### src/rtl/nibble_serial_adder.sv
// Multi-cycle WIDTH-bit adder/subtractor that reuses one 4-bit carry-lookahead
// slice per clock, linking nibbles through a registered carry.
module nibble_serial_adder #(
    parameter int WIDTH = 16
) (
    input  logic             clk,
    input  logic             rst_n,
    input  logic             in_valid,
    output logic             in_ready,
    input  logic [WIDTH-1:0] a,
    input  logic [WIDTH-1:0] b,
    input  logic             cin,
    input  logic             sub,
    output logic             out_valid,
    input  logic             out_ready,
    output logic [WIDTH-1:0] s,
    output logic             cout,
    output logic             ovf,
    output logic             busy
);

    localparam int NIB = WIDTH / 4;
    localparam int CW  = (NIB > 1) ? $clog2(NIB) : 1;
    localparam logic [CW-1:0] LAST_NIB = CW'(NIB - 1);

    typedef enum logic [1:0] {
        IDLE = 2'b00,
        RUN  = 2'b01,
        DONE = 2'b10
    } state_t;

    // 4-bit lookahead slice: returns {c3, c2, sum}; c_i is the carry out of bit i.
    function automatic logic [5:0] cla4(
        input logic [3:0] x,
        input logic [3:0] y,
        input logic       ci
    );
        logic [3:0] g;
        logic [3:0] p;
        logic [3:0] c;
        logic [3:0] sum;
        g    = x & y;
        p    = x | y;
        c[0] = g[0] | (p[0] & ci);
        c[1] = g[1] | (p[1] & g[0]) | (p[1] & p[0] & ci);
        c[2] = g[2] | (p[2] & g[1]) | (p[2] & p[1] & g[0])
                    | (p[2] & p[1] & p[0] & ci);
        c[3] = g[3] | (p[3] & g[2]) | (p[3] & p[2] & g[1])
                    | (p[3] & p[2] & p[1] & g[0])
                    | (p[3] & p[2] & p[1] & p[0] & ci);
        sum  = x ^ y ^ {c[2:0], ci};
        return {c[3], c[2], sum};
    endfunction

    state_t           state_r;
    state_t           state_nx_s;
    logic [WIDTH-1:0] a_r;
    logic [WIDTH-1:0] b_r;
    logic             carry_r;
    logic [CW-1:0]    cnt_r;
    logic [WIDTH-1:0] s_r;
    logic             cout_r;
    logic             ovf_r;
    logic             in_ready_r;
    logic             out_valid_r;
    logic             busy_r;

    logic [3:0]       nib_a_s;
    logic [3:0]       nib_b_s;
    logic [5:0]       slice_s;
    logic [3:0]       nib_sum_s;
    logic             c2_s;
    logic             c3_s;
    logic             last_s;

    // Select the active nibble of each latched operand and run it through the slice.
    always_comb begin
        nib_a_s   = a_r[{cnt_r, 2'b00} +: 4];
        nib_b_s   = b_r[{cnt_r, 2'b00} +: 4];
        slice_s   = cla4(nib_a_s, nib_b_s, carry_r);
        nib_sum_s = slice_s[3:0];
        c2_s      = slice_s[4];
        c3_s      = slice_s[5];
        last_s    = (cnt_r == LAST_NIB);
    end

    // Next-state decode for the accept / step / hand-off sequence.
    always_comb begin
        state_nx_s = state_r;
        case (state_r)
            IDLE: begin
                if (in_valid) begin
                    state_nx_s = RUN;
                end else begin
                    state_nx_s = IDLE;
                end
            end
            RUN: begin
                if (last_s) begin
                    state_nx_s = DONE;
                end else begin
                    state_nx_s = RUN;
                end
            end
            DONE: begin
                if (out_ready) begin
                    state_nx_s = IDLE;
                end else begin
                    state_nx_s = DONE;
                end
            end
            default: begin
                state_nx_s = IDLE;
            end
        endcase
    end

    // State register plus handshake flags registered from the next state.
    always_ff @(posedge clk or negedge rst_n) begin
        if (!rst_n) begin
            state_r     <= IDLE;
            in_ready_r  <= 1'b1;
            out_valid_r <= 1'b0;
            busy_r      <= 1'b0;
        end else begin
            state_r     <= state_nx_s;
            in_ready_r  <= (state_nx_s == IDLE);
            out_valid_r <= (state_nx_s == DONE);
            busy_r      <= (state_nx_s == RUN) || (state_nx_s == DONE);
        end
    end

    // Operand capture, per-nibble accumulation and final carry/overflow capture.
    always_ff @(posedge clk or negedge rst_n) begin
        if (!rst_n) begin
            a_r     <= {WIDTH{1'b0}};
            b_r     <= {WIDTH{1'b0}};
            carry_r <= 1'b0;
            cnt_r   <= {CW{1'b0}};
            s_r     <= {WIDTH{1'b0}};
            cout_r  <= 1'b0;
            ovf_r   <= 1'b0;
        end else begin
            case (state_r)
                IDLE: begin
                    if (in_valid) begin
                        a_r     <= a;
                        b_r     <= sub ? ~b : b;
                        carry_r <= cin;
                        cnt_r   <= {CW{1'b0}};
                    end else begin
                        cnt_r   <= cnt_r;
                    end
                end
                RUN: begin
                    s_r[{cnt_r, 2'b00} +: 4] <= nib_sum_s;
                    carry_r                  <= c3_s;
                    if (last_s) begin
                        cout_r <= c3_s;
                        ovf_r  <= c2_s ^ c3_s;
                        cnt_r  <= {CW{1'b0}};
                    end else begin
                        cnt_r  <= cnt_r + 1'b1;
                    end
                end
                DONE: begin
                    cnt_r <= cnt_r;
                end
                default: begin
                    cnt_r <= {CW{1'b0}};
                end
            endcase
        end
    end

    assign in_ready  = in_ready_r;
    assign out_valid = out_valid_r;
    assign busy      = busy_r;
    assign s         = s_r;
    assign cout      = cout_r;
    assign ovf       = ovf_r;

endmodule

### config.mk
export PLATFORM = asap7
export DESIGN_NAME = nibble_serial_adder
export DESIGN_NICKNAME = d
export VERILOG_FILES = /design/src/rtl/nibble_serial_adder.sv
export SDC_FILE = /design/constraint.sdc
export NUM_CORES = 1
export LEC_CHECK = 0
export BUFFER_PORTS_ARGS = -buffer_cell BUFx2_ASAP7_75t_R
export CAP_MARGIN = 20
export CELL_PAD_IN_SITES_DETAIL_PLACEMENT = 0
export CELL_PAD_IN_SITES_GLOBAL_PLACEMENT = 1
export CORE_MARGIN = 1.5
export CORE_UTILIZATION = 35
export CORNER = BC
export CTS_CLUSTER_DIAMETER = 30
export DETAILED_ROUTE_END_ITERATION = 16
export PLACE_DENSITY = 0.68
export RECOVER_POWER = 50
export SYNTH_ARGS = -nofsm -noshare
export SYNTH_HDL_FRONTEND = slang
export SYNTH_SLANG_ARGS = --single-unit
### constraint.sdc
# times in ps, capacitances in fF
create_clock -name clk -period 385 [get_ports clk]
set_clock_uncertainty 10 [all_clocks]
set_input_delay 77 -clock clk [delete_from_list [all_inputs] [get_ports clk]]
set_output_delay 77 -clock clk [all_outputs]
set_load 0.5 [all_outputs]
# After elaboration in Yosys (flattened, before gate mapping)
# Cells that the tools add are included.
[word_totals] reg_bits=58 latchBits=0 ramBits=0 mem_bits_ro=0 inputBits=38 word_cells=75 n_memories=0
[classes] addsub=2 multipliers=0 n_div=0 order_cmp=0 n_eq_ne=6 shifts=4 muxes=11 bitwise_logic=33 n_reduce_logical=8
[op_table] cell="indexed part select 16 x 5 -> 4 bit" count=2
[op_table] cell="bitwise AND 1 bit" count=16
[op_table] cell="bitwise mux 16 bit" count=1
[op_table] cell="2-to-1 mux 16 bit" count=1
[op_table] cell="NOT 16 bit" count=1
[op_table] cell="variable shift 4 x 6 -> 16 bit, first input constant" count=1
[op_table] cell="indexed part select 4 x 6 -> 16 bit" count=1
[op_table] cell="one-hot mux 2 bit (3 select lines)" count=2
[op_table] cell="bitwise OR 1 bit" count=10
[op_table] cell="2-to-1 mux 2 bit" count=4
[op_table] cell="AND reduction 2 bit" count=4
[op_table] cell="bitwise XOR 4 bit" count=2
[op_table] cell="== test 2 bit, second input constant" count=3
[op_table] cell="negation 4 -> 6 bit" count=1
[op_table] cell="bitwise AND 4 bit" count=1
[op_table] cell="== test 2 x 1 -> 1 bit, second input constant" count=2
[op_table] cell="zero test 2 bit" count=2
[op_table] cell="bitwise OR 4 bit" count=1
[op_table] cell="adder 2 x 1 -> 2 bit, second input constant" count=1
[op_table] cell="2-to-1 mux 1 bit" count=2
[op_table] cell="inequality test 2 bit, second input constant" count=1
[op_table] cell="one-hot mux 1 bit (2 select lines)" count=1
[op_table] cell="nonzero test 2 bit" count=1
[op_table] cell="logical OR 1 bit" count=1
[op_table] cell="2 further kinds" count=2

# Logic depth before layout (Yosys ltp)
# Gate-level depths: netlist of run 1.
[depth] depth_word=9 mapped_depth=12 ltp_nobuf=9

# Worst setup path before layout of run 1
# Ideal clock, no wire load.
[synth_path] path_type="register to register" startpoint="register cnt_r[0]" endpoint="register s_r[13], in the netlist s[13]" setup_ps=14.7 t_arrival_ps=263.3 slack_ps=97.0 path_stages_with_launch=12 path_buffers=3 period_less_slack_ps=288.0 cell_sequence="DFFASRHQNx1 BUFx6f BUFx12f BUFx2 AND2x2 AO21x1 OA21x2 FAx1 FAx1 INVx1 OR2x2 OA21x2"
[synth_between] elab_chain_len=9 word_cells_on_any_way=25 classes_between="1 x add/sub; 4 x shift; 1 x mux; 19 x bitwise"
[synth_rtl] element="start, declared" line_no="60" text="logic [CW-1:0] cnt_r;"
[synth_rtl] element="start signal, assigned" line_no="139" text="cnt_r <= {CW{1'b0}};"
[synth_rtl] element="start signal, assigned" line_no="150" text="cnt_r <= {CW{1'b0}};"
[synth_rtl] element="start signal, assigned" line_no="152" text="cnt_r <= cnt_r;"
[synth_rtl] element="indexed part select 16 x 5 -> 4 bit (on tied branches)" line_no="78, 79"
[synth_rtl] element="bitwise OR 4 bit / bitwise AND 4 bit (equally long branches)" line_no="43, 42"
[synth_rtl] element="bitwise AND 1 bit (on tied branches)" line_no="46, 47"
[synth_rtl] element="bitwise OR 1 bit, or another cell as far along" line_no="46" text="c[2] = g[2] | (p[2] & g[1]) | (p[2] & p[1] & g[0])"
[synth_rtl] element="bitwise OR 1 bit / bitwise AND 1 bit (equally long branches)" line_no="46, 47"
[synth_rtl] element="bitwise OR 1 bit" line_no="47" text="| (p[2] & p[1] & p[0] & ci);"
[synth_rtl] element="bitwise XOR 4 bit" line_no="51" text="sum = x ^ y ^ {c[2:0], ci};"
[synth_rtl] element="indexed part select 4 x 6 -> 16 bit" line_no="156" text="s_r[{cnt_r, 2'b00} +: 4] <= nib_sum_s;"
[synth_rtl] element="bitwise mux 16 bit *" line_no="156"
[synth_rtl] element="end signal, assigned" line_no="140" text="s_r <= {WIDTH{1'b0}};"
[synth_rtl] element="end signal, assigned by index" line_no="156"
[synth_rtl] element="end, declared" line_no="61" text="logic [WIDTH-1:0] s_r;"
# Every way passes the cells marked *; elsewhere a longest branch is shown, timed or not.
# A chain may end at the register's enable or synchronous reset.

# Final worst setup path of run 1
# Same ends and word-level chain as after synthesis.

==> out/metrics.csv, run 1 <==
stage,metric,value,unit
layout,final_nets,466,
die,num_rows,43,
power,p_per_area,26770,mW/mm^2
routing,wl,892,um
clocking,clk_latency,45,ps
placed_design,place_hpwl,690.4,um
job,max_cap_violations,0,
layout,layout_commonest_cell,BUFx2,
layout,area_growth_syn_to_layout,17.91,%
clocking,clock_path_buffers,2,
global_route,grt.total_usage,0.05212,
clocking,cts_setup_buffers,0,
die,die_area,217.7,um^2
placed_design,numPortBuffers,58,
worst_setup_path,required,406,ps
routing,drt-pass1-iter-count,2,
clocking,hold_buffers,0,
timing,worstMarginPinSlew,175.4,ps
timing,setup_violations,0,
yosys,syn_inst,318,
layout,fin_area,57.02,um^2
routing,via_count,3026,
routing,ant_nets,0,
placed_design,dpl_cell_area,55.91,um^2
clocking,cts.reportedPaths.clkPinSlew,14,ps
run_status,status,"complete, no violations",
routing,drc,0,
clocking,cts_sinks,57,
yosys,yosys_register_bits,57,
die,core_region_area,136.0,um^2
die,die_w,14.75,um
worst_setup_path,crit_path_start_kind,flip-flop,
worst_setup_path,path_class,flip-flop to flip-flop,
global_route,grt_max_degree,41,
power,ir_worst_vdd,0.004937,V
yosys,yosysWarnings,1,
layout,n_fill_cell,720,
power,fin_total_pwr,1.526,mW
placed_design,gp_congestion,0.5412,
die,io_pins,59,
timing,max_freq,3.000,GHz
clocking,ctsRootBufferMaster,BUFx4,
global_route,grt_pass1_wl,1.427,mm
layout,multi_input_area,23.18,um^2
worst_setup_path,worstPathArrival,355,ps
hold_path,min_path_type,input port to flip-flop,
timing,post-route-min-period,333.4,ps
timing,rsz0062_at_grt,no,
routing,wire_per_inst,1.735,um
worst_setup_path,end_kind,flip-flop,
worst_setup_path,crit_fanout,18,
layout,drive_above_1_share,0.4089,
clocking,htreeDepth,3,
clocking,cts_inserted_buffers,9,
timing,finalCritPeriodShare,0.8659,
clocking,cts_tree,built,
yosys,synth_area,48.36,um^2
timing,finalHoldViolCount,0,
yosys,synth_cell_types,36,
timing,relSlewSlack,0.4517,
yosys,async_reset_ff_frac,1.000,
power,power_leakage,27.33,nW
yosys,synth-seq-area-share,0.4468,
yosys,synth_flop_cell,DFFASRHQNx1,
die,start_util,0.3555,
layout,layout_common_cells,"63 x BUFx2, 57 x DFFASRHQNx1, 57 x TIEHIx1, 44 x NAND2x1, 35 x OA21x2",
clocking,cts_resized,0,
layout,diodes,0,
yosys,syn_avg_cell_area,0.1521,um^2
timing,slew_viol_final,0,
timing,fin_setup_tns,0,ps
layout,seqCellArea,21.61,um^2
routing,via_per_inst,5.887,
routing,drt-initial-drc-count,63,
global_route,overflow,0,
global_route,grt_pass1_vias,2799,
die,die_h,14.75,um
cell families after synthesis:
kind of cell,Yosys count,synth area share
buffers and inverters,54,0.07296
AO/OA/AOI/OAI,91,0.2327
other,1,0.0009044
flip-flops,57,0.4468
AND/OR/NAND/NOR,93,0.1718
adder cells (fa/ha/maj),2,0.008441
XOR/XNOR,20,0.06632
power breakdown:
group	total [mW]	internal (mW)	switching, mW
registers	0.492	0.397	0.0954
clock network	0.140	0.0667	0.0732
logic	0.894	0.465	0.429
total	1.53	0.929	0.598
sequential cells by signal, summed over array words and instances, names as in the netlist, 2 cells and up:
register,flops
a_r,16
s,16
cnt_r,2
b_r,16
stage by stage:
step	hold slack (ps)	instances	worst slack, ps	utilization
2_1_floorplan	36.09	374	97.01	-
3_3_place_gp	38.02	501	86.84	0.4110
3_5_place_dp	38.27	501	85.45	0.4110
4_1_cts	32.51	514	82.74	0.4199
5_1_grt	30.65	514	37.91	0.4191
6_report	33.82	514	51.64	0.4191
final timing paths:
path | startpoint | endpoint | slack [ps] | cells past startpoint
max | cnt_r[0] | s[13] | 52 | 8
min in group asynchronous | rst_n | s[6] | 43 | 1
max reg2reg | cnt_r[0] | s[13] | 52 | 8
max in group asynchronous | rst_n | a_r[8] | 241 | 2
min | a[0] | a_r[0] | 34 | 2
min reg2reg | a_r[12] | a_r[12] | 38 | 2
metal layers:
layer,up-vias,global-route usage,wire [um]
M1,1194,-,-
M2,1651,0.1233,402
M3,151,0.09212,394
M4,30,0.02399,63
M5,0,0.01783,31
M6,0,0,0
M7,-,0,0
cells in the mapped netlist (all sizes together), types with 4 or more instances:
master      n  area (um^2)
AND3        4       0.3645
XNOR2       5       0.8019
AOI211      4       0.6998
OA211       5       0.5832
INV        33        1.545
NAND2      44        3.849
OA31        4       0.8748
OR3         5       0.4374
BUF        21        1.983
OR2         6       0.5249
XOR2       15        2.406
OA21       35        3.572
AO21       24        2.100
AND2       17        1.604
AO211       8        1.866
DFFASRHQN  57        21.61
NOR2       14        1.225
final cells by class:
cell class	count	area share
Tap cell	86	0.04398
Timing Repair Buffer	62	0.07977
Clock buffer	12	0.01994
Multi-Input combinational cell	206	0.4065
Inverter	33	0.02582
Sequential cell	57	0.3789
Clock inverter	1	0.001278
Tie cell	57	0.04372
critical path, stage by stage (launching register included):
cell and delay, ps:
DFFASRHQNx1 70, INVx1 64, AO21x1 31, OA21x2 20, FAx1 32, FAx1 39, INVx1 18, OR2x2 18
OA21x2 15
(Power assumes the default switching activity.)
==> run 2: changes to the inputs <==
--- a/config.mk
+++ b/config.mk
@@ -5,16 +5,17 @@
 export SDC_FILE = /design/constraint.sdc
 export NUM_CORES = 1
 export LEC_CHECK = 0
-export BUFFER_PORTS_ARGS = -buffer_cell BUFx2_ASAP7_75t_R
 export CAP_MARGIN = 20
 export CELL_PAD_IN_SITES_DETAIL_PLACEMENT = 0
 export CELL_PAD_IN_SITES_GLOBAL_PLACEMENT = 1
+export CORE_ASPECT_RATIO = 1.5
 export CORE_MARGIN = 1.5
 export CORE_UTILIZATION = 35
 export CORNER = BC
 export CTS_CLUSTER_DIAMETER = 30
 export DETAILED_ROUTE_END_ITERATION = 16
-export PLACE_DENSITY = 0.68
+export DONT_BUFFER_PORTS = 1
+export PLACE_DENSITY = 0.63
 export RECOVER_POWER = 50
 export SYNTH_ARGS = -nofsm -noshare
 export SYNTH_HDL_FRONTEND = slang
==> run 2 against run 1 <==
Register-to-register slack better by 42 ps. Via count down 6.9%. Highest routed layer unchanged. Setup slack better by 42 ps. Final area down 4.6%. Die area up 0.67%. Final cell count down 7.0%.
==> out/metrics.csv, run 2 (synthesis results as in run 1) <==
stage,metric,value,unit,change
layout,area_growth_syn_to_layout,12.51,%,was 17.91%
clocking,htreeDepth,3,,unchanged
layout,final_nets,409,,was 466
worst_setup_path,startpoint,cnt_r[0],,unchanged
clocking,cts.reportedPaths.clkPinSlew,15,ps,was 14 ps
routing,ant_nets,0,,unchanged
worst_setup_path,cp_cell_sequence,INVx6 -> AO21x1 -> OA21x2 -> FAx1 -> FAx1 -> INVx1 -> OR2x2 -> OA21x2,,was INVx1 -> AO21x1 -> OA21x2 -> FAx1 -> FAx1 -> INVx1 -> OR2x2 -> OA21x2
layout,n_fill_cell,709,,was 720
timing,max_freq,3.431,GHz,was 3.000 GHz
timing,finalCritPeriodShare,0.7571,,was 0.8659
die,die_w,12.60,um,was 14.75 um
worst_setup_path,end_kind,flip-flop,,unchanged
routing,drt-initial-drc-count,75,,was 63
worst_setup_path,reg2reg_to,s[13],,unchanged
placed_design,place_hpwl,702,um,was 690.4 um
timing,fin_setup_tns,0,ps,unchanged
global_route,grt.total_usage,0.05240,,was 0.05212
layout,stdcell_count,478,,was 514
layout,layout_common_cells,"57 x DFFASRHQNx1, 57 x TIEHIx1, 44 x NAND2x1, 35 x OA21x2, 31 x INVx1",,"was 63 x BUFx2, 57 x DFFASRHQNx1, 57 x TIEHIx1, 44 x NAND2x1, 35 x OA21x2"
worst_setup_path,r2r_slack,94,ps,was 52 ps
worst_setup_path,cp_slowest_stage_delay,79,ps,was 70 ps
placed_design,preCtsSetupSlack,94.21,ps,was 85.45 ps
global_route,overflow,0,,unchanged
routing,via_per_inst,5.893,,was 5.887
routing,wire_per_inst,1.893,um,was 1.735 um
timing,relSlewSlack,0.5618,,was 0.4517
clocking,cts_inserted_buffers,9,,unchanged
clocking,cts_setup_buffers,0,,unchanged
timing,post-route-min-period,291.5,ps,was 333.4 ps
routing,drt-pass1-iter-count,4,,was 2
die,die_area,219.1,um^2,was 217.7 um^2
routing,drc,0,,unchanged
hold_path,min_path_type,input port to async pin,,was input port to flip-flop
worst_setup_path,worstPathArrival,314,ps,was 355 ps
worst_setup_path,crit_slowest_cell,DFFASRHQNx1,,unchanged
clocking,ctsRootBufferMaster,BUFx4,,unchanged
run_status,status,"complete, no violations",,unchanged
global_route,grt_pass1_vias,2746,,was 2799
layout,diodes,0,,unchanged
placed_design,placedCellCount,461,,was 501
global_route,grt_pass1_wl,1.458,mm,was 1.427 mm
clocking,cts_sinks,57,,unchanged
worst_setup_path,worstReg2RegStart,cnt_r[0],,unchanged
worst_setup_path,ff2ff_path_depth,8,,unchanged
worst_setup_path,path_class,flip-flop to flip-flop,,unchanged
routing,wl,905,um,was 892 um
worst_setup_path,crit_path_start_kind,flip-flop,,unchanged
timing,slew_viol_final,0,,unchanged
global_route,grt_max_degree,58,,was 41
job,max_cap_violations,0,,unchanged
timing,finalHoldViolCount,0,,unchanged
die,num_rows,52,,was 43
worst_setup_path,required,407,ps,was 406 ps
placed_design,numPortBuffers,0,,was 58
clocking,clock_path_buffers,2,,unchanged
die,die_h,17.40,um,was 14.75 um
die,io_pins,59,,unchanged
timing,fin_ws,93.52,ps,was 51.64 ps
layout,drive_above_1_share,0.3262,,was 0.4089
routing,via_count,2817,,was 3026
clocking,clk_latency,46,ps,was 45 ps
worst_setup_path,crit_fanout,18,,unchanged
die,core_region_area,134.2,um^2,was 136.0 um^2
timing,setup_violations,0,,unchanged
placed_design,gp_congestion,0.5188,,was 0.5412
clocking,cts_tree,built,,unchanged
timing,rsz0062_at_grt,no,,unchanged
timing,worstMarginPinSlew,140.2,ps,was 175.4 ps
die,start_util,0.3604,,was 0.3555
[run 2: area by class of cell]
type | count | area [um^2] | area share
clock inverter | 2 | 0.1750 | 0.003215
sequential | 57 | 21.61 | 0.3971
tie | 57 | 2.493 | 0.04582
timing repair buffer | 5 | 0.4082 | 0.007503
tap | 104 | 3.033 | 0.05573
multi-input combinational | 206 | 23.18 | 0.4260
inverter | 33 | 1.545 | 0.02840
clock buffer | 14 | 1.968 | 0.03617
[run 2: stage by stage]
step / cell area [um^2] / hold WS (ps) / utilization
after global routing: 54.41 / 1.126 / 0.4055
after detailed placement: 52.21 / 38.15 / 0.3891
after floorplan: 50.81 / 36.09 / -
after CTS: 54.35 / 1.522 / 0.4050
after global placement: 52.21 / 38.15 / 0.3891
final: 54.41 / 3.800 / 0.4055
[run 2: how the worst max path moves through the flow]
stage / endpoint / cells after the start
floorplan: s[13] / 11
CTS: s[13] / 8
global placement: s[13] / 8
detailed placement: s[13] / 8
global route: s[13] / 8
finish: s[13] / 8
[run 2: routing by layer]
metal	vias up	GRT usage	wire (um)
M1	1083	-	-
M2	1567	0.1041	339
M3	125	0.1056	454
M4	42	0.02372	63
M5	0	0.02328	48
M6	0	0	0
M7	-	0	0
[run 2: worst max-delay path: cells and delay by family (launching register included)]
family,cells,cell delay [ps]
AO/OA/AOI/OAI,3,57
flip-flops,1,79
AND/OR/NAND/NOR,1,18
adder cells (fa/ha/maj),2,70
buffers and inverters,2,41
[run 2: repair_timing]
| action | CTS | global route |
|---|---|---|
| hold buffers | 0 | 1 |
| hold endpoints to repair | 0 | 2 |
| gates resized for setup | 0 | 0 |
Power of run 2 is left out: the tool's default activity adds up to more than one toggle a clock period on the data nets, which glitch-free logic cannot reach.
==> run 3: changes to the inputs <==
--- a/config.mk
+++ b/config.mk
@@ -15,7 +15,7 @@
 export CTS_CLUSTER_DIAMETER = 30
 export DETAILED_ROUTE_END_ITERATION = 16
 export DONT_BUFFER_PORTS = 1
-export PLACE_DENSITY = 0.63
+export PLACE_DENSITY = 0.65
 export RECOVER_POWER = 50
 export SYNTH_ARGS = -nofsm -noshare
 export SYNTH_HDL_FRONTEND = slang
==> constraint.sdc (replaced) <==
# times in ps, capacitances in fF
create_clock -name clk -period 253 [get_ports clk]
set_clock_uncertainty 10 [all_clocks]
set_input_delay 50.6 -clock clk [delete_from_list [all_inputs] [get_ports clk]]
set_output_delay 50.6 -clock clk [all_outputs]
set_load 0.5 [all_outputs]
==> run 3 against run 2 <==
Die area is the same. First-iteration DRC count grew 33%. Wire length grew 1.2%. Count of clock-buffer cells in the layout shrank 2. Final cell count grew 5.2%. Utilization grew 1.5 points. Flip-flop and latch count is the same. The run now ends with setup timing unresolved. Highest routed layer unchanged.
==> out/metrics.csv, run 3 (synthesis results as in run 1) <==
stage,metric,value,unit,change
die,io_pins,59,,unchanged
clocking,cts.reportedPaths.clkPinSlew,16,ps,was 15 ps
routing,drc,0,,unchanged
layout,final_nets,434,,was 409
timing,fin_ws,-5.762,ps,was 93.52 ps
run_status,status,finished with violations,,"was complete, no violations"
worst_setup_path,ff2ff_path_depth,10,,was 8
routing,via_count,2946,,was 2817
global_route,grt.total_usage,0.05201,,was 0.05240
timing,setup_violations,9,,was 0
placed_design,place_hpwl,711,um,was 702 um
power,ir_worst_vdd,0.008057,V,
power,p_per_area,43780,mW/mm^2,
timing,rsz0062_at_grt,yes,,was no
global_route,grt_pass1_vias,2974,,was 2746
routing,via_per_inst,5.857,,was 5.893
power,fin_total_pwr,2.470,mW,
routing,drt-initial-drc-count,100,,was 75
hold_path,whs_path_depth,2,,
clocking,clock_path_buffers,2,,unchanged
global_route,grt_pass1_wl,1.460,mm,was 1.458 mm
timing,relSlewSlack,0.4104,,was 0.5618
layout,layout_common_cells,"57 x DFFASRHQNx1, 57 x TIEHIx1, 44 x NAND2x1, 35 x OA21x2, 30 x INVx1",,"was 57 x DFFASRHQNx1, 57 x TIEHIx1, 44 x NAND2x1, 35 x OA21x2, 31 x INVx1"
clocking,ctsRootBufferMaster,BUFx4,,unchanged
timing,worstMarginPinSlew,188.7,ps,was 140.2 ps
timing,max_freq,3.865,GHz,was 3.431 GHz
die,core_region_area,134.2,um^2,unchanged
timing,post-route-min-period,258.8,ps,was 291.5 ps
worst_setup_path,end_kind,flip-flop,,unchanged
timing,whs,5.849,ps,was 3.800 ps
hold_path,min_path_type,input port to flip-flop,,was input port to async pin
clocking,cts_sinks,57,,unchanged
routing,ant_nets,0,,unchanged
die,die_h,17.40,um,unchanged
layout,stdcell_count,503,,was 478
global_route,overflow,0,,unchanged
layout,fin_area,56.42,um^2,was 54.41 um^2
die,die_w,12.60,um,unchanged
global_route,grt_max_degree,58,,unchanged
worst_setup_path,path_class,flip-flop to flip-flop,,unchanged
worst_setup_path,crit_fanout,10,,was 18
timing,finalHoldViolCount,0,,unchanged
layout,diodes,0,,unchanged
clocking,cts_tree,built,,unchanged
timing,finalCritPeriodShare,1.023,,was 0.7571
placed_design,numPortBuffers,0,,unchanged
job,max_cap_violations,0,,unchanged
layout,final_util,0.4205,,was 0.4055
worst_setup_path,worstPathArrival,282,ps,was 314 ps
layout,drive_above_1_share,0.3709,,was 0.3262
die,start_util,0.3604,,unchanged
placed_design,preCtsSetupSlack,-5.295,ps,was 94.21 ps
die,num_rows,52,,unchanged
worst_setup_path,required,276,ps,was 407 ps
timing,fin_setup_tns,-35.19,ps,was 0 ps
placed_design,placedCellCount,470,,was 461
placed_design,dpl_cell_area,53.39,um^2,was 52.21 um^2
die,die_area,219.1,um^2,unchanged
routing,drt-pass1-iter-count,2,,was 4
power,power_leakage,27.35,nW,
placed_design,gp_congestion,0.5410,,was 0.5188
clocking,htreeDepth,3,,unchanged
timing,slew_viol_final,0,,unchanged
clocking,clk_latency,46,ps,about the same
clocking,cts_inserted_buffers,9,,unchanged
routing,wl,916,um,was 905 um
routing,wire_per_inst,1.821,um,was 1.893 um
worst_setup_path,crit_path_start_kind,flip-flop,,unchanged
layout,area_growth_syn_to_layout,16.67,%,was 12.51%
run_status,violations,setup timing,,
## run 3: cell types whose count changed in the layout (fill, tap and decap cells not counted), moves of 3 or more
cell    change
BUFx2      +13
BUFx3       +8
BUFx6f      +4
BUFx12      -3
INVx3       +3
## run 3: area by class of cell
type                    count  area (um^2)
clock buffers              12        1.443
tie cells                  57        2.493
flip-flops and latches     57        21.61
fillers                   724        77.77
repair buffers             30        2.639
clock inverters             4       0.3062
inverters                  33        1.560
well taps                 104        3.033
multi-input cells         206        23.34
## run 3: final timing paths
path | end | startpoint | slack (ps)
worst max-delay path | ovf | cnt_r[0] | -6
worst min-delay path | a_r[0] | a[0] | 6
worst max register to register | ovf | cnt_r[0] | -6
worst min register to register | s[6] | s[6] | 38
max in group asynchronous | in_ready | rst_n | 126
min in group asynchronous | b_r[6] | rst_n | 31
## run 3: per-layer routing
layer / wire, um / global-route usage / vias to the layer above / part of all wire
M5: 60 / 0.03006 / 0 / 0.066
M6: 0 / 0 / 0 / 0
M4: 59 / 0.02033 / 56 / 0.064
M7: 0 / 0 / - / 0
M3: 457 / 0.1052 / 109 / 0.50
M1: - / - / 1133 / -
M2: 338 / 0.09958 / 1648 / 0.37
## run 3: critical path: stages (launching register included)
cell and delay, ps:
DFFASRHQNx1 46, BUFx6f 20, NAND2x1 6, OA211x2 26, INVx2 5, OA21x2 18, FAx1 26, AO221x2 39
BUFx6f 16, AO32x1 22, AOI21x1 9
## run 3: power by group
group          internal [mW]  switching (mW)  leakage, nW
clock network          0.146           0.131         1.35
registers              0.604           0.131         6.83
logic                  0.762           0.697         19.2
total                   1.51           0.959         27.4
## run 3: timing repair
action                                 4_1_cts  5_1_grt
setup endpoints to repair                   11       14
setup buffers                                1        1
endpoints found under the hold margin       71        0
hold buffers                                15        0
resized for setup                            0        1
pin swaps                                    3        5
